File: config.mk
export PLATFORM = asap7
export DESIGN_NAME = instr_fetch
export DESIGN_NICKNAME = d
export VERILOG_FILES = /design/src/rtl/cpu_pkg.sv /design/src/rtl/fetch_fifo.sv /design/src/rtl/instr_fetch.sv
export SDC_FILE = /design/constraint.sdc
export NUM_CORES = 1
export LEC_CHECK = 0
export BUFFER_PORTS_ARGS = -buffer_cell BUFx2_ASAP7_75t_R
export CORE_MARGIN = 1
export CORE_UTILIZATION = 25
export CORNER = WC
export CTS_CLUSTER_SIZE = 12
export DETAILED_ROUTE_END_ITERATION = 6
export PLACE_DENSITY = 0.49
export RECOVER_POWER = 50
export SETUP_SLACK_MARGIN = 20.0
export SYNTH_ARGS = -nofsm -noshare
export SYNTH_HDL_FRONTEND = slang
export SYNTH_SLANG_ARGS = --single-unit
File: constraint.sdc
# times in ps, capacitances in fF
create_clock -name clk -period 500 [get_ports clk]
set_clock_uncertainty 15 [all_clocks]
set_input_delay 100 -clock clk [delete_from_list [all_inputs] [get_ports clk]]
set_output_delay 100 -clock clk [all_outputs]
set_load 1 [all_outputs]
File: src/rtl/cpu_pkg.sv
// cpu_pkg: shared CPU constants, the fetch-buffer entry type and a PC alignment helper.
`default_nettype none

package cpu_pkg;

  localparam int          XLEN             = 32;
  localparam logic [31:0] PC_STEP          = 32'd4;
  localparam logic [31:0] DEFAULT_RESET_PC = 32'h0000_0000;

  typedef struct packed {
    logic [XLEN-1:0] pc;
    logic [XLEN-1:0] instr;
  } fetch_entry_t;

  // Instructions are word aligned; the low address bits are dropped, not trapped.
  function automatic logic [XLEN-1:0] align_pc(input logic [XLEN-1:0] addr);
    return {addr[XLEN-1:2], 2'b00};
  endfunction

endpackage

`default_nettype wire

File: src/rtl/fetch_fifo.sv
// fetch_fifo: in-order buffer of {pc, instr} entries with synchronous flush and asynchronous reset.
`default_nettype none

module fetch_fifo
  import cpu_pkg::*;
#(
  parameter  int DEPTH = 2,
  localparam int PW    = $clog2(DEPTH),
  localparam int CW    = PW + 1
) (
  input  logic         clk,
  input  logic         rst,
  input  logic         flush,
  input  logic         push,
  input  fetch_entry_t push_data,
  input  logic         pop,
  output fetch_entry_t head_data,
  output logic [CW-1:0] count
);

  fetch_entry_t  mem_q [DEPTH];
  logic [PW-1:0] rd_ptr_q, rd_ptr_d;
  logic [PW-1:0] wr_ptr_q, wr_ptr_d;
  logic [CW-1:0] count_q,  count_d;

  // DEPTH is a power of two, so the pointers wrap by plain overflow.
  always_comb begin
    rd_ptr_d = rd_ptr_q;
    wr_ptr_d = wr_ptr_q;
    count_d  = count_q;
    if (flush) begin
      rd_ptr_d = '0;
      wr_ptr_d = '0;
      count_d  = '0;
    end else begin
      if (push) wr_ptr_d = wr_ptr_q + PW'(1);
      if (pop)  rd_ptr_d = rd_ptr_q + PW'(1);
      case ({push, pop})
        2'b10:   count_d = count_q + CW'(1);
        2'b01:   count_d = count_q - CW'(1);
        default: count_d = count_q;
      endcase
    end
  end

  always_ff @(posedge clk or posedge rst) begin
    if (rst) begin
      rd_ptr_q <= '0;
      wr_ptr_q <= '0;
      count_q  <= '0;
    end else begin
      rd_ptr_q <= rd_ptr_d;
      wr_ptr_q <= wr_ptr_d;
      count_q  <= count_d;
    end
  end

  always_ff @(posedge clk) begin
    if (push && !flush) mem_q[wr_ptr_q] <= push_data;
  end

  assign head_data = mem_q[rd_ptr_q];
  assign count     = count_q;

endmodule

`default_nettype wire

File: src/rtl/instr_fetch.sv
// instr_fetch: PC register, IMEM request, redirect/flush control and fetch buffer toward decode.
`default_nettype none

module instr_fetch
  import cpu_pkg::*;
#(
  parameter logic [XLEN-1:0] RESET_PC = DEFAULT_RESET_PC,
  parameter int              DEPTH    = 2
) (
  input  logic            clk,
  input  logic            rst,
  output logic [XLEN-1:0] imem_pc,
  input  logic [XLEN-1:0] imem_instruction,
  input  logic            redirect_valid,
  input  logic [XLEN-1:0] redirect_pc,
  output logic            out_valid,
  input  logic            out_ready,
  output logic [XLEN-1:0] out_instr,
  output logic [XLEN-1:0] out_pc,
  output logic            misalign_err
);

  localparam int CW = $clog2(DEPTH) + 1;

  logic [XLEN-1:0] pc_q, pc_d;
  logic            misalign_q, misalign_d;
  logic [CW-1:0]   fifo_count;
  logic            fetch_en;
  logic            pop;
  fetch_entry_t    push_entry;
  fetch_entry_t    head_entry;

  // Fetch is gated on the registered count only: a full buffer never pops-through.
  assign fetch_en = !redirect_valid && (fifo_count < CW'(DEPTH));
  assign pop      = out_valid && out_ready;

  assign push_entry.pc    = pc_q;
  assign push_entry.instr = imem_instruction;

  always_comb begin
    pc_d       = pc_q;
    misalign_d = 1'b0;
    if (redirect_valid) begin
      pc_d       = align_pc(redirect_pc);
      misalign_d = |redirect_pc[1:0];
    end else if (fetch_en) begin
      pc_d = pc_q + PC_STEP;
    end
  end

  always_ff @(posedge clk or posedge rst) begin
    if (rst) begin
      pc_q       <= RESET_PC;
      misalign_q <= 1'b0;
    end else begin
      pc_q       <= pc_d;
      misalign_q <= misalign_d;
    end
  end

  fetch_fifo #(
    .DEPTH (DEPTH)
  ) u_fifo (
    .clk       (clk),
    .rst       (rst),
    .flush     (redirect_valid),
    .push      (fetch_en),
    .push_data (push_entry),
    .pop       (pop),
    .head_data (head_entry),
    .count     (fifo_count)
  );

  assign imem_pc      = pc_q;
  assign out_valid    = (fifo_count != '0);
  assign out_instr    = head_entry.instr;
  assign out_pc       = head_entry.pc;
  assign misalign_err = misalign_q;

endmodule

`default_nettype wire

Yosys cells after proc, flatten, opt, wreduce, memory -nomap -nowiden
Memory sizes are Yosys's and may differ from the RTL's. Index checks and enable logic that the tools add are counted.

Register bits: 37. Memory bits (writable): 128. Output and inout bits: 98. Logic and storage cells: 34. Memories kept: 1.

Add/subtract/negate cells: 5. $lt $le $gt $ge: 1. Equality and inequality tests: 2. Mux-type cells: 11. Reductions and logical operators: 9.

Memory list: u_fifo.mem_q (words 2, width 64, read ports 1, clocked after Yosys merged registers in 0, write ports 1, RTL line fetch_fifo.sv:21) `fetch_entry_t mem_q [DEPTH];`.

Operators with widths (count): 32-bit 2-to-1 mux (2); 32-bit by 3-bit adder with 32-bit output, second input constant (1); 1-bit 2-to-1 mux (7); 2-bit nonzero test (3); 2-bit one-hot mux with 2 select lines (1); 1-bit logical AND (3); 3-bit nonzero test (1); 1-bit adder, second input constant (2); 2-bit by 1-bit adder with 2-bit output, second input constant (1); 2-bit by 1-bit == test with 1-bit output, second input constant (1); 2-bit == test, second input constant (1); 2-bit < comparator, second input constant (1); 2-bit 2-to-1 mux (1); 2-bit OR reduction (1); 2-bit by 1-bit subtractor with 2-bit output, second input constant (1); 1-bit zero test (1).

Longest topological paths before layout
Gate-level depths: netlist (run 1).

Depth after elaboration: 5. Mapped depth: 8. Depth with buffers taken out: 4.

Hierarchy
Synthesis (run 1) repeated with hierarchy kept, for this count alone.

Cell total of the unflattened synthesis: 906. Area total of the unflattened synthesis: 118.623 um^2.

Modules (own cells, without submodules): fetch_fifo (instances 1, cells each 646, area an instance 85.322 um^2, sequential area each 38.841 um^2); instr_fetch (instances 1, cells each 260, area an instance 33.301 um^2, sequential area each 11.751 um^2).

Worst setup path after synthesis (run 1)
Ideal clock, no wire load.

Path type: reg2reg. From: register pc_q[5] (netlist: imem_pc[5]). To: register pc_q[13] (netlist: imem_pc[13]). Data arrival time: 457.7 ps. Required time: 474.4 ps. Path slack: 16.8 ps. Cell stages (with the launch flop): 7. Buffers on the path: 2. Clock period less this slack: 483.2 ps. Cell sequence: DFFASRHQNx1 > OR5x1 > BUFx6f > OR5x1 > OR4x1 > OA211x2 > BUFx6f.

Cells in the longest elaborated chain, start to end: 3.

Ends and longest elaborated chain: start, declared (RTL line instr_fetch.sv:25) `logic [XLEN-1:0] pc_q, pc_d;`; start signal, assigned (RTL line instr_fetch.sv:56) `pc_q <= pc_d;`; 32-bit by 3-bit adder with 32-bit output (RTL line instr_fetch.sv:47) `pc_d = pc_q + PC_STEP;`; 32-bit 2-to-1 mux (RTL line instr_fetch.sv:46) `end else if (fetch_en) begin`; 32-bit 2-to-1 mux (RTL line instr_fetch.sv:43) `if (redirect_valid) begin`.

Every way passes these cells. The select of a mux whose other input is x is not followed. A chain may end at the register's enable or synchronous reset.

Worst setup path after layout (run 1)
From: register u_fifo.rd_ptr_q. To: output port out_pc[9].

Cells in the longest elaborated chain, start to end: 1.

Ends and longest elaborated chain: start, declared (RTL line fetch_fifo.sv:22) `logic [PW-1:0] rd_ptr_q, rd_ptr_d;`; start signal, assigned (RTL line fetch_fifo.sv:52) `rd_ptr_q <= rd_ptr_d;`; memory read 2 x 64 bit; end, declared (RTL line instr_fetch.sv:19) `output logic [XLEN-1:0] out_pc,`.

Every way passes these cells.

==> run summary, run 1 <==
=====================================================================================
Worst slack at placement ...............................................      30.2 ps
Count of input and output buffers ......................................          161
Minimum setup slack in the final design ................................     -32.0 ps
Number of antenna cells inserted .......................................            0
Routability cong. ......................................................        0.527
RSZ-0062 raised after global routing ...................................          yes
Count of routing violations after the opening detailed-route iteration .          153
Synthesized instance count .............................................          856
Slew at the pin closest to its max-slew limit ..........................       463 ps
Leakage Power ..........................................................      1550 nW
Violations in the final reports ........................................ max-slew violations, negative setup slack
Sum of internal, switching and leakage power ...........................    0.00103 W
Depth of the most critical reg-to-reg path .............................            5
Fmax achieved ..........................................................     1880 MHz
Flop-to-flop setup slack ...............................................        24 ps
Total wirelength of the detailed-routed design .........................      2.61 mm
Width of the chip ......................................................      23.0 um
Detailed-routing iteration count for the pre-antenna-repair pass .......            4
Total power divided by cell area ....................................... 7260 nW/um^2
Number of antenna-violating nets in the routed design ..................            0
Count of unique library cells instantiated by Yosys ....................           27
Synth top cells by count ............................................... OA21x2_ASAP7_75t_R (127), DFFHQNx1_ASAP7_75t_R (124), NAND2x1_ASAP7_75t_R (124), INVx1_ASAP7_75t_R (97), AO21x1_ASAP7_75t_R (79)
Min-Delay Endpoint ..................................................... u_fifo.mem_q[0][26]$_DFFE_PP_
Number of placement rows ...............................................           77
Peak VDD IR ............................................................    0.00348 V
Share of the core filled with cells in the final layout ................        32.4%
Netlist area before placement ..........................................    111 sq um
Asr flop ratio synth ...................................................        22.0%
Vias in the first global route .........................................        7,535
Primary flip-flop cell chosen by synthesis mapping ..................... DFFHQNx1_ASAP7_75t_R
Number of inserted filler cells in the final layout ....................        2,125
Clock Root Buffer ...................................................... BUFx4_ASAP7_75t_R
Critical Path Source Type ..............................................    flip-flop
Number of max-slew violations in the final report ......................           36
Proportion of synthesized chip area in sequential cells ................        44.6%
TritonCTS sink count ...................................................          159
Height of the die ......................................................      23.0 um
Number of cells on the critical path ...................................            5
Min-Delay Path Class ...................................................       in2reg
Core ar. ...............................................................    437 sq um
TritonCTS clock tree ...................................................        built
Multi-input combinational cell area ....................................   51.7 sq um
Wire length of the first global-routing pass ...........................      4.00 mm
Final Setup Violations .................................................           62
Run status ............................................................. finished with violations
Required time of the critical path .....................................       385 ps
Final count of hold timing violations ..................................            0
Post-layout minimum cycle time .........................................       532 ps
Mean routed wirelength per cell ........................................      1.98 um
Fraction of final layout cells sized beyond drive strength 1 ...........        48.8%
Later-pin clock latency in the skew report .............................       133 ps
Main combinational cell family by area after synthesis ................. compound AO/OA/AOI/OAI gates
R2r startpoint ......................................................... u_fifo.wr_ptr_q$_DFFE_PP0P_
Worst hold stages ......................................................            3
Area share of the leading cell type in the synthesized netlist .........        32.7%
Ratio of final minimum period to clock period ..........................         106%
Most frequent cell after synthesis ..................................... OA21x2_ASAP7_75t_R
Total global routing overflow ..........................................            0
Max stage delay on crit path ...........................................        94 ps
Post-detail-place hpwl .................................................      1.83 mm
Count of boundary I/O pins .............................................          166
Cell type with the largest total area after synthesis .................. DFFHQNx1_ASAP7_75t_R
Routed via count .......................................................        8,076
Largest fanout on the critical path ....................................           10
Max-cap violations .....................................................            0
Number of levels in the clock H-tree ...................................            4
Die area ...............................................................    531 sq um
Register Area ..........................................................   49.4 sq um
Adder-cell area share of the yosys netlist .............................       0.118%
Cell with the largest stage delay on the worst path .................... DFFASRHQNx1_ASAP7_75t_R
Total CTS buffers ......................................................           17
YS warnings ............................................................            1
Sum of buffers and inverters on the critical path ......................            3
Net count reported at finish ...........................................        1,224
Classification of the worst setup path .................................      reg2out
Worst path top cell family by delay .................................... buffers and inverters
Post-Route Setup TNS ...................................................     -1668 ps
Synthesized area divided by synthesized cell count .....................  0.129 sq um
Compound-gate portion of the synthesized area ..........................        23.1%
GRT Resource Usage Total ...............................................        6.10%
Reg-to-reg critical path endpoint ...................................... u_fifo.mem_q[1][47]$_DFFE_PP_
Data arrival time of the critical path .................................       417 ps
Via count normalized by instance count .................................         6.10
Clock-pin slew on the worst setup and hold paths .......................        26 ps
Min-delay src .......................................................... imem_instruction[26]
Critical Path End Type ................................................. primary output
Count of state elements after synthesis ................................          159
Worst slew margin relative to its limit ................................       -44.6%
Post-synthesis xor/xnor area fraction ..................................        1.45%
Starting density of the core ...........................................        25.4%
DRC violations left ....................................................            0
Largest net degree at the start of global routing ......................           53
Ordered cell list for the critical path ................................ BUFx6f -> BUFx10 -> NAND2x1 -> OA21x2 -> BUFx2
Area delta synth->final ................................................        27.9%
Maximum count of clock buffers along a single path .....................            2
Worst-case hold slack ..................................................      14.9 ps
Share of synthesized cell area in and, or, nand and nor gates ..........        21.9%
Main area contributors after synthesis ................................. DFFHQNx1_ASAP7_75t_R (33%), DFFASRHQNx1_ASAP7_75t_R (12%), OA21x2_ASAP7_75t_R (12%)
=====================================================================================
[report_power, final]
group / total, W / leakage [nW] / internal (W) / switching (W)
clock: 0.000296 / 119 / 0.000181 / 0.000116
combinational: 0.000303 / 959 / 0.000170 / 0.000131
sequential: 0.000429 / 470 / 0.000394 / 0.0000346
[what timing repair did]
action | 4_1_cts | 5_1_grt
setup buffers | 2 | 4
hold buffers | 69 | 25
endpoints found under the setup margin | 63 | 76
resized for setup | 16 | 12
pin swaps | 0 | 1
cloned | 2 | 1
hold endpoints to repair | 65 | 25
[how the worst max path moves through the flow]
stage,start,end,slack [ps]
floorplan,imem_pc[5]$_DFFE_PP0P_,imem_pc[13]$_DFFE_PP0P_,20
global placement,imem_pc[6]$_DFFE_PP0P_,imem_pc[20]$_DFFE_PP0P_,33
detailed placement,imem_pc[6]$_DFFE_PP0P_,imem_pc[20]$_DFFE_PP0P_,30
CTS,u_fifo.rd_ptr_q$_DFFE_PP0P_,out_instr[1],-42
global route,u_fifo.rd_ptr_q$_DFFE_PP0P_,out_pc[24],-62
finish,u_fifo.rd_ptr_q$_DFFE_PP0P_,out_pc[9],-32
[registers in the layout, summed over array words and instances (netlist names)]
name / flops
imem_pc: 30
u_fifo.rd_ptr_q: 1
misalign_err: 1
u_fifo.count: 2
u_fifo.mem_q: 124
u_fifo.wr_ptr_q: 1
[layout make-up]
type                    count  share of cell area, %
inverters                  97                   3.03
well taps                 154                   3.17
repair buffers            314                   17.0
clock buffers              27                   3.83
tie cells                  39                   1.20
flip-flops and latches    159                   34.9
multi-input cells         528                   36.5
clock inverters             5                  0.309
[kinds of logic (layout without fill, tap and decap cells)]
group                    Yosys count  after routing
buffers and inverters            167            443
adder cells (fa/ha/maj)            1              1
AND/OR/NAND/NOR                  271            271
AO/OA/AOI/OAI                    246            246
other                              2             39
flip-flops                       159            159
XOR/XNOR                          10             10
[cells in the final DEF, fill, tap and decap left out, types with 2 or more instances in the layout]
| cell type | n |
|---|---|
| BUFx2_ASAP7_75t_R | 297 |
| OA21x2_ASAP7_75t_R | 127 |
| DFFHQNx1_ASAP7_75t_R | 124 |
| NAND2x1_ASAP7_75t_R | 122 |
| INVx1_ASAP7_75t_R | 94 |
| AO21x1_ASAP7_75t_R | 79 |
| AND2x2_ASAP7_75t_R | 58 |
| DFFASRHQNx1_ASAP7_75t_R | 35 |
| TIEHIx1_ASAP7_75t_R | 35 |
| NOR2x1_ASAP7_75t_R | 34 |
| OR3x1_ASAP7_75t_R | 21 |
| OAI21x1_ASAP7_75t_R | 20 |
| BUFx10_ASAP7_75t_R | 20 |
| OR4x1_ASAP7_75t_R | 12 |
| BUFx3_ASAP7_75t_R | 11 |
| XNOR2x2_ASAP7_75t_R | 10 |
| AO31x2_ASAP7_75t_R | 9 |
| OR5x1_ASAP7_75t_R | 8 |
| OA211x2_ASAP7_75t_R | 7 |
| AND3x1_ASAP7_75t_R | 6 |
| TIELOx1_ASAP7_75t_R | 4 |
| INVx2_ASAP7_75t_R | 3 |
| OR4x2_ASAP7_75t_R | 3 |
| AO22x1_ASAP7_75t_R | 3 |
| OR2x2_ASAP7_75t_R | 3 |
| INVx3_ASAP7_75t_R | 3 |
| BUFx8_ASAP7_75t_R | 3 |
| NAND2x2_ASAP7_75t_R | 2 |
| BUFx24_ASAP7_75t_R | 2 |
| BUFx12f_ASAP7_75t_R | 2 |
| BUFx6f_ASAP7_75t_R | 2 |
[worst reg2reg max path, delay by kind of cell, from the launching register on]
kind                   cells  stage delay (ps)
AOI/OAI and AO/OA          1               45
buffers and inverters      3              236
DFF                        1              113
and+or+nand+nor            1               46
[through the flow]
stage,instance area (sq um),cells
final,142,1323
after global routing,142,1323
after CTS,139,1293
after detailed placement,127,1188
after global placement,127,1188
after floorplan,112,893
[layer usage]
layer	global-route usage [%]	vias up	routed length (um)
M7	0	-	0
M6	0	0	0
M5	1.81	0	78
M4	2.86	96	190
M3	11.2	331	1180
M2	14.2	4327	1160
M1	-	3322	-
No activity file was read; power rests on OpenSTA's default activity.
==> run 2: changes to the inputs <==
--- a/config.mk
+++ b/config.mk
@@ -11,9 +11,12 @@
 export CORNER = WC
 export CTS_CLUSTER_SIZE = 12
 export DETAILED_ROUTE_END_ITERATION = 6
+export GPL_TIMING_DRIVEN = 0
 export PLACE_DENSITY = 0.49
 export RECOVER_POWER = 50
 export SETUP_SLACK_MARGIN = 20.0
 export SYNTH_ARGS = -nofsm -noshare
 export SYNTH_HDL_FRONTEND = slang
+export SYNTH_HIERARCHICAL = 1
+export SYNTH_MINIMUM_KEEP_SIZE = 0
 export SYNTH_SLANG_ARGS = --single-unit
==> run 2 against run 1 <==
Against the previous run:
- the run ends with negative setup slack unresolved
- final area up 9.9%
- first-iteration DRC count down 5.9%
- worst setup slack better by 8.5 ps
- sequential power up 52%
- routed wire length up 21%
- area after synthesis up 7.1%
- largest cell class unchanged
- largest power group is now combinational cells
==> run summary, run 2 <==
=====================================================================================
Post-Route Setup TNS ...................................................     -1538 ps   +130 ps
Netlist area before placement ..........................................    119 sq um   +7.1%
DRC violations left ....................................................            0   unchanged
Post-layout minimum cycle time .........................................       523 ps   -8.55 ps
Flip-flop count of the largest register, all copies and words added ....          128   +3.2%
Number of antenna-violating nets in the routed design ..................            0   unchanged
# placed instances .....................................................        1,268   +6.7%
Top register by number of flip-flops ................................... u_fifo/mem_q
Cell with the largest stage delay on the worst path .................... DFFASRHQNx1_ASAP7_75t_R
Later-pin clock latency in the skew report .............................       119 ps   -13 ps
Number of inserted filler cells in the final layout ....................        2,249   +5.8%
Critical Path Source Type ..............................................    flip-flop
Main area contributors after synthesis ................................. DFFHQNx1_ASAP7_75t_R (31%), DFFASRHQNx1_ASAP7_75t_R (11%), NOR2x1_ASAP7_75t_R (10%)
Total power divided by cell area ....................................... 12,000 nW/um^2   +66%
Max-cap violations .....................................................            0   unchanged
Final Setup Violations .................................................          125   +100%
Net count reported at finish ...........................................        1,268   +3.6%
Register Area ..........................................................   50.6 sq um   +2.4%
Worst slew margin relative to its limit ................................        27.2%   +72 points
Count of input and output buffers ......................................          163   +1.2%
Ratio of final minimum period to clock period ..........................         105%   -1.7 points
Clock-pin slew on the worst setup and hold paths .......................        21 ps   -5 ps
Critical Path End Type ................................................. primary output
Share of the core filled with cells in the final layout ................        33.2%   +0.77 points
GRT Resource Usage Total ...............................................        6.88%   +0.79 points
YS warnings ............................................................           33   +32
Routed length on M4 ....................................................       221 um   +16%
Min-Delay Path Class ...................................................       in2reg
Clock Root Buffer ...................................................... BUFx8_ASAP7_75t_R
Primary flip-flop cell chosen by synthesis mapping ..................... DFFHQNx1_ASAP7_75t_R
Width of the chip ......................................................      23.8 um   +3.2%
Required time of the critical path .....................................       385 ps   about the same
Sum of internal, switching and leakage power ...........................    0.00187 W   +82%
Proportion of synthesized chip area in sequential cells ................        42.6%   -2.0 points
TritonCTS sink count ...................................................          163   +2.5%
Via count normalized by instance count .................................         6.40   +4.9%
Mean routed wirelength per cell ........................................      2.30 um   +17%
Classification of the worst setup path .................................      reg2out
Leading cell type in the layout, fill and taps excluded ................ BUFx2_ASAP7_75t_R
Largest net degree at the start of global routing ......................           17   -68%
Count of state elements after synthesis ................................          163   +2.5%
Minimum setup slack in the final design ................................     -23.4 ps   +8.55 ps
Cell type with the largest total area after synthesis .................. DFFHQNx1_ASAP7_75t_R
Post-detail-place hpwl .................................................      2.24 mm   +22%
Ordered cell list for the critical path ................................ BUFx6f -> BUFx12f -> BUFx12f -> NAND2x1 -> OA21x2 -> BUFx3
TritonCTS clock tree ...................................................        built
Number of placement rows ...............................................           80   +3.9%
Total CTS buffers ......................................................           17   unchanged
Number of max-slew violations in the final report ......................            0   -100%
Area share of the leading cell type in the synthesized netlist .........        31.5%   -1.2 points
Number of levels in the clock H-tree ...................................            4   unchanged
Count of unique library cells instantiated by Yosys ....................           38   +41%
Detailed-routed wire length on M3 ......................................      1.49 mm   +26%
Violations in the final reports ........................................ negative setup slack
Fraction of final layout cells sized beyond drive strength 1 ...........        46.7%   -2.2 points
Starting density of the core ...........................................        25.3%   -0.058 points
Largest fanout on the critical path ....................................            5   -5
Sum of buffers and inverters on the critical path ......................            4   +1
Top library cells by usage in the layout, fill and taps aside .......... BUFx2_ASAP7_75t_R (196), NOR2x1_ASAP7_75t_R (138), DFFHQNx1_ASAP7_75t_R (128)
Total wirelength of the detailed-routed design .........................      3.16 mm   +21%
Max stage delay on crit path ...........................................        99 ps   +5 ps
Routed via count .......................................................        8,788   +8.8%
Fmax achieved ..........................................................     1910 MHz   +1.6%
Run status ............................................................. finished with violations
Maximum count of clock buffers along a single path .....................            2   unchanged
Leakage Power ..........................................................      1890 nW   +22%
Core ar. ...............................................................    469 sq um   +7.4%
Peak VDD IR ............................................................    0.00561 V   +61%
Detailed-routing iteration count for the pre-antenna-repair pass .......            3   -1
Instance area at placement .............................................    137 sq um   +7.7%
Final count of hold timing violations ..................................            0   unchanged
Total global routing overflow ..........................................            0   unchanged
Routability cong. ......................................................        0.509   -3.3%
Height of the die ......................................................      23.8 um   +3.2%
Final non-filler cell total ............................................        1,373   +3.8%
Count of routing violations after the opening detailed-route iteration .          144   -5.9%
Cell seen most often among critical-path stages ........................ BUFx12f_ASAP7_75t_R
Vias in the first global route .........................................        8,235   +9.3%
Wire length of the first global-routing pass ...........................      4.69 mm   +17%
Worst path top cell family by delay .................................... buffers and inverters
Count of boundary I/O pins .............................................          166   unchanged
Number of antenna cells inserted .......................................            0   unchanged
RSZ-0062 raised after global routing ...................................          yes
Routed M2 length .......................................................      1.35 mm   +16%
Synthesized instance count .............................................          906   +5.8%
Slew at the pin closest to its max-slew limit ..........................       233 ps   -230 ps
Die area ...............................................................    566 sq um   +6.5%
Asr flop ratio synth ...................................................        21.5%   -0.54 points
Synthesized area divided by synthesized cell count .....................  0.131 sq um   +1.2%
Synth top cells by count ............................................... NOR2x1_ASAP7_75t_R (138), DFFHQNx1_ASAP7_75t_R (128), INVx1_ASAP7_75t_R (111), AO21x1_ASAP7_75t_R (73), AO21x2_ASAP7_75t_R (72)
Most frequent cell after synthesis ..................................... NOR2x1_ASAP7_75t_R
Area delta synth->final ................................................        31.3%
Final Instance Area ....................................................    156 sq um   +9.9%
Multi-input combinational cell area ....................................   56.9 sq um   +9.9%
Data arrival time of the critical path .................................       408 ps   -9 ps
=====================================================================================
## run 2: cell types whose count changed after synthesis, sizes merged, moves of 5 or more
cell / change
AND2: -39
AO31: -5
BUF: -5
OR2: +5
OA21: -56
NAND2: -54
AO21: +66
OAI21: -9
INV: +15
NOR2: +104
## run 2: cell type report
| type | instances | share of cell area, % |
|---|---|---|
| Sequential cell | 163 | 32.5 |
| Multi-Input combinational cell | 563 | 36.5 |
| Tie cell | 41 | 1.15 |
| Tap cell | 160 | 3.00 |
| Buffer | 64 | 5.90 |
| Clock inverter | 13 | 1.45 |
| Inverter | 112 | 3.17 |
| Timing Repair Buffer | 238 | 12.6 |
| Clock buffer | 19 | 3.67 |
## run 2: layer usage
layer / global-route usage, % / vias to the layer above / part of all wire, %
M7: 0 / - / 0
M6: 0 / 0 / 0
M5: 2.09 / 0 / 3.3
M4: 2.94 / 102 / 7.0
M3: 13.3 / 382 / 47
M2: 15.5 / 4820 / 43
M1: - / 3484 / -
## run 2: metrics by stage
step	hold WS [ps]	worst slack, ps
2_1_floorplan	69.6	43.0
3_3_place_gp	89.5	-17.4
6_report	11.0	-23.4
4_1_cts	0.567	-32.7
3_5_place_dp	89.2	-12.3
5_1_grt	1.39	-46.7
## run 2: what timing repair did
| action | in CTS | in global routing |
|---|---|---|
| gates cloned | 7 | 1 |
| pin swaps | 1 | 3 |
| hold buffers | 31 | 12 |
| setup buffers | 11 | 12 |
| hold endpoints to repair | 57 | 24 |
| setup endpoints to repair | 200 | 69 |
| resized for setup | 132 | 22 |
## run 2: power breakdown
group          switching [W]  internal [W]
logic               0.000334      0.000525
registers           0.000113      0.000541
clock network       0.000149      0.000208
total               0.000596       0.00127
## run 2: worst paths after layout
path / endpoint / cells past startpoint / from / slack, ps
max: out_instr[26] / 6 / u_fifo/rd_ptr_q$_DFFE_PP0P_ / -23
min: imem_pc[17]$_DFFE_PP0P_ / 2 / redirect_pc[17] / 11
max reg2reg: u_fifo/mem_q[1][38]$_DFFE_PP_ / 7 / u_fifo/count[1]$_DFFE_PP0P_ / -15
min reg2reg: u_fifo/mem_q[1][18]$_DFFE_PP_ / 2 / u_fifo/mem_q[1][18]$_DFFE_PP_ / 90
max in group asynchronous: imem_pc[2]$_DFFE_PP0P_ / 4 / rst / 238
min in group asynchronous: u_fifo/count[0]$_DFFE_PP0P_ / 3 / rst / 11
## run 2: worst reg2reg max path, stage delays in order, from the launching register on
cell,delay [ps]
DFFASRHQNx1_ASAP7_75t_R,89
INVx1_ASAP7_75t_R,34
OR2x2_ASAP7_75t_R,49
INVx1_ASAP7_75t_R,63
AND3x1_ASAP7_75t_R,62
BUFx3_ASAP7_75t_R,71
BUFx5_ASAP7_75t_R,72
AO21x2_ASAP7_75t_R,37
## run 2: logic make-up after synthesis
family,count (synthesis),share of synthesized area [%]
and+or+nand+nor,298,22.6
other,3,0.111
AOI/OAI and AO/OA,254,22.3
DFF,163,42.6
buffers and inverters,177,10.8
xor gates and xnor gates,11,1.49
==> run 3: changes to the inputs <==
--- a/config.mk
+++ b/config.mk
@@ -6,13 +6,15 @@
 export NUM_CORES = 1
 export LEC_CHECK = 0
 export BUFFER_PORTS_ARGS = -buffer_cell BUFx2_ASAP7_75t_R
+export CELL_PAD_IN_SITES_DETAIL_PLACEMENT = 1
+export CELL_PAD_IN_SITES_GLOBAL_PLACEMENT = 1
 export CORE_MARGIN = 1
 export CORE_UTILIZATION = 25
 export CORNER = WC
-export CTS_CLUSTER_SIZE = 12
+export CTS_CLUSTER_SIZE = 24
 export DETAILED_ROUTE_END_ITERATION = 6
 export GPL_TIMING_DRIVEN = 0
-export PLACE_DENSITY = 0.49
+export PLACE_DENSITY = 0.57
 export RECOVER_POWER = 50
 export SETUP_SLACK_MARGIN = 20.0
 export SYNTH_ARGS = -nofsm -noshare
==> run 3 against run 2 <==
Against the previous run:
- the run still ends with negative setup slack unresolved
- sequential share of layout area rose by 0.30 points
- via count fell by 1.9%
- combinational power fell by 1%
- largest cell class unchanged
==> run summary, run 3 (synthesis gave the netlist of run 2 again) <==
=====================================================================================
Number of levels in the clock H-tree ...................................            4   unchanged
R2r startpoint ......................................................... u_fifo/count[1]$_DFFE_PP0P_
Top library cells by usage in the layout, fill and taps aside .......... BUFx2_ASAP7_75t_R (210), NOR2x1_ASAP7_75t_R (138), DFFHQNx1_ASAP7_75t_R (128)
Count of input and output buffers ......................................          163   unchanged
Final Setup Violations .................................................          139   +11%
Worst slew margin relative to its limit ................................        29.1%   +1.9 points
Largest net degree at the start of global routing ......................           17   unchanged
TritonCTS sink count ...................................................          163   unchanged
Clock-pin slew on the worst setup and hold paths .......................        20 ps   about the same
Slew at the pin closest to its max-slew limit ..........................       227 ps   -6.01 ps
Flop-to-flop setup slack ...............................................       -15 ps   about the same
Total global routing overflow ..........................................            0   unchanged
Critical Path Source Type ..............................................    flip-flop
Detailed-routing iteration count for the pre-antenna-repair pass .......            4   +1
Worst-case hold slack ..................................................      8.08 ps   -2.89 ps
Ratio of final minimum period to clock period ..........................         105%   +0.61 points
Number of placement rows ...............................................           80   unchanged
Starting density of the core ...........................................        25.3%   unchanged
Routed length on M4 ....................................................       222 um   +0.45%
Worst slack at placement ...............................................     -11.8 ps   +0.490 ps
Min-Delay Endpoint ..................................................... u_fifo/mem_q[1][16]$_DFFE_PP_
Fmax achieved ..........................................................     1900 MHz   -0.58%
Maximum count of clock buffers along a single path .....................            2   unchanged
Reg-to-reg critical path endpoint ...................................... u_fifo/mem_q[1][14]$_DFFE_PP_
Post-detail-place hpwl .................................................      2.30 mm   +2.9%
Sum of internal, switching and leakage power ...........................    0.00186 W   -0.58%
Classification of the worst setup path .................................      reg2out
Violations in the final reports ........................................ negative setup slack
Number of antenna-violating nets in the routed design ..................            0   unchanged
GRT Resource Usage Total ...............................................        7.02%   +0.14 points
Total wirelength of the detailed-routed design .........................      3.21 mm   +1.4%
Height of the die ......................................................      23.8 um   unchanged
Largest fanout on the critical path ....................................            7   +2
Net count reported at finish ...........................................        1,271   +0.24%
Post-layout minimum cycle time .........................................       526 ps   +3.04 ps
Mean routed wirelength per cell ........................................      2.33 um   +1.2%
Run status ............................................................. finished with violations
Later-pin clock latency in the skew report .............................       120 ps   about the same
Fraction of final layout cells sized beyond drive strength 1 ...........        46.4%   -0.28 points
Total power divided by cell area ....................................... 12,100 nW/um^2   +0.33%
Peak VDD IR ............................................................    0.00532 V   -5.1%
Min-delay src .......................................................... imem_instruction[16]
Die area ...............................................................    566 sq um   unchanged
Count of routing violations after the opening detailed-route iteration .          163   +13%
Min-Delay Path Class ...................................................       in2reg
Data arrival time of the critical path .................................       411 ps   +3 ps
Detailed-routed wire length on M3 ......................................      1.52 mm   +2.3%
Count of boundary I/O pins .............................................          166   unchanged
Wire length of the first global-routing pass ...........................      4.78 mm   +2.0%
Routability cong. ......................................................        0.513   +0.71%
Area delta synth->final ................................................        30.1%
Routed M2 length .......................................................      1.36 mm   +0.74%
Final count of hold timing violations ..................................            0   unchanged
Total CTS buffers ......................................................           17   unchanged
Routed via count .......................................................        8,621   -1.9%
Top register by number of flip-flops ................................... u_fifo/mem_q
Required time of the critical path .....................................       385 ps   about the same
Leakage Power ..........................................................      1870 nW   -0.94%
DRC violations left ....................................................            0   unchanged
Number of max-slew violations in the final report ......................            0   unchanged
Flip-flop count of the largest register, all copies and words added ....          128   unchanged
RSZ-0062 raised after global routing ...................................          yes
Depth of the most critical reg-to-reg path .............................            8   +1
Number of antenna cells inserted .......................................            0   unchanged
Vias in the first global route .........................................        8,408   +2.1%
TritonCTS clock tree ...................................................        built
Via count normalized by instance count .................................         6.27   -2.1%
Width of the chip ......................................................      23.8 um   unchanged
Worst hold stages ......................................................            2   unchanged
Clock Root Buffer ...................................................... BUFx8_ASAP7_75t_R
Core ar. ...............................................................    469 sq um   unchanged
Minimum setup slack in the final design ................................     -26.5 ps   -3.04 ps
Max-cap violations .....................................................            0   unchanged
Critical Path End Type ................................................. primary output
Leading cell type in the layout, fill and taps excluded ................ BUFx2_ASAP7_75t_R
=====================================================================================
-- run 3: cell types whose count changed in the layout (fill, tap and decap cells not counted), sizes merged --
| cell | delta |
|---|---|
| CKINVDC | -4 |
| BUF | +7 |
-- run 3: worst max path at each step --
| stage | from | end | slack [ps] |
|---|---|---|---|
| floorplan | u_fifo/count[1]$_DFFE_PP0P_ | u_fifo/count[0]$_DFFE_PP0P_ | 43 |
| global placement | redirect_valid | u_fifo/mem_q[0][39]$_DFFE_PP_ | -13 |
| detailed placement | u_fifo/count[1]$_DFFE_PP0P_ | u_fifo/count[0]$_DFFE_PP0P_ | -12 |
| CTS | u_fifo/rd_ptr_q$_DFFE_PP0P_ | out_pc[9] | -37 |
| global route | u_fifo/rd_ptr_q$_DFFE_PP0P_ | out_pc[10] | -46 |
| finish | u_fifo/rd_ptr_q$_DFFE_PP0P_ | out_pc[4] | -26 |
-- run 3: metal layers --
layer,share of wire (%),up-vias,global-route usage (%)
M1,-,3490,-
M2,42,4714,15.5
M3,47,313,13.8
M4,6.9,104,3.07
M5,3.2,0,2.10
M6,0,0,0
M7,0,-,0
-- run 3: power breakdown --
group	switching (W)	leakage (nW)	internal [W]
registers	0.000112	469	0.000541
logic	0.000332	1250	0.000516
clock network	0.000138	151	0.000220
total	0.000581	1870	0.00128
-- run 3: critical path: stages (launching register included) --
cell	delay [ps]
DFFASRHQNx1_ASAP7_75t_R	105
BUFx3_ASAP7_75t_R	44
BUFx12f_ASAP7_75t_R	32
BUFx12f_ASAP7_75t_R	31
NAND2x1_ASAP7_75t_R	18
OA21x2_ASAP7_75t_R	35
BUFx3_ASAP7_75t_R	25
-- run 3: layout make-up --
cell class                 instances  area, sq um
tap                              160         4.67
sequential                       163         50.6
buffer                            63         9.01
inverter                         112         4.94
clock inverter                     9        0.816
multi-input combinational        563         56.6
tie                               41         1.79
fill                            2619          315
timing repair buffer             242         19.5
clock buffer                      23         6.37
-- run 3: per-stage QoR --
stage | instance area (sq um) | std cells | setup TNS (ps) | util, %
final | 154 | 1376 | -1673 | 32.9
after global routing | 154 | 1376 | -5276 | 32.9
after CTS | 152 | 1353 | -1847 | 32.5
after detailed placement | 137 | 1268 | -216 | 29.2
after global placement | 137 | 1267 | -312 | 29.2
after floorplan | 120 | 944 | 0 | -
-- run 3: timing repair --
action,4_1_cts,5_1_grt
gates cloned,4,1
gates resized for setup,113,26
setup buffers,18,14
endpoints found under the setup margin,200,97
endpoints found under the hold margin,56,11
hold buffers,32,9
pin swaps,2,15
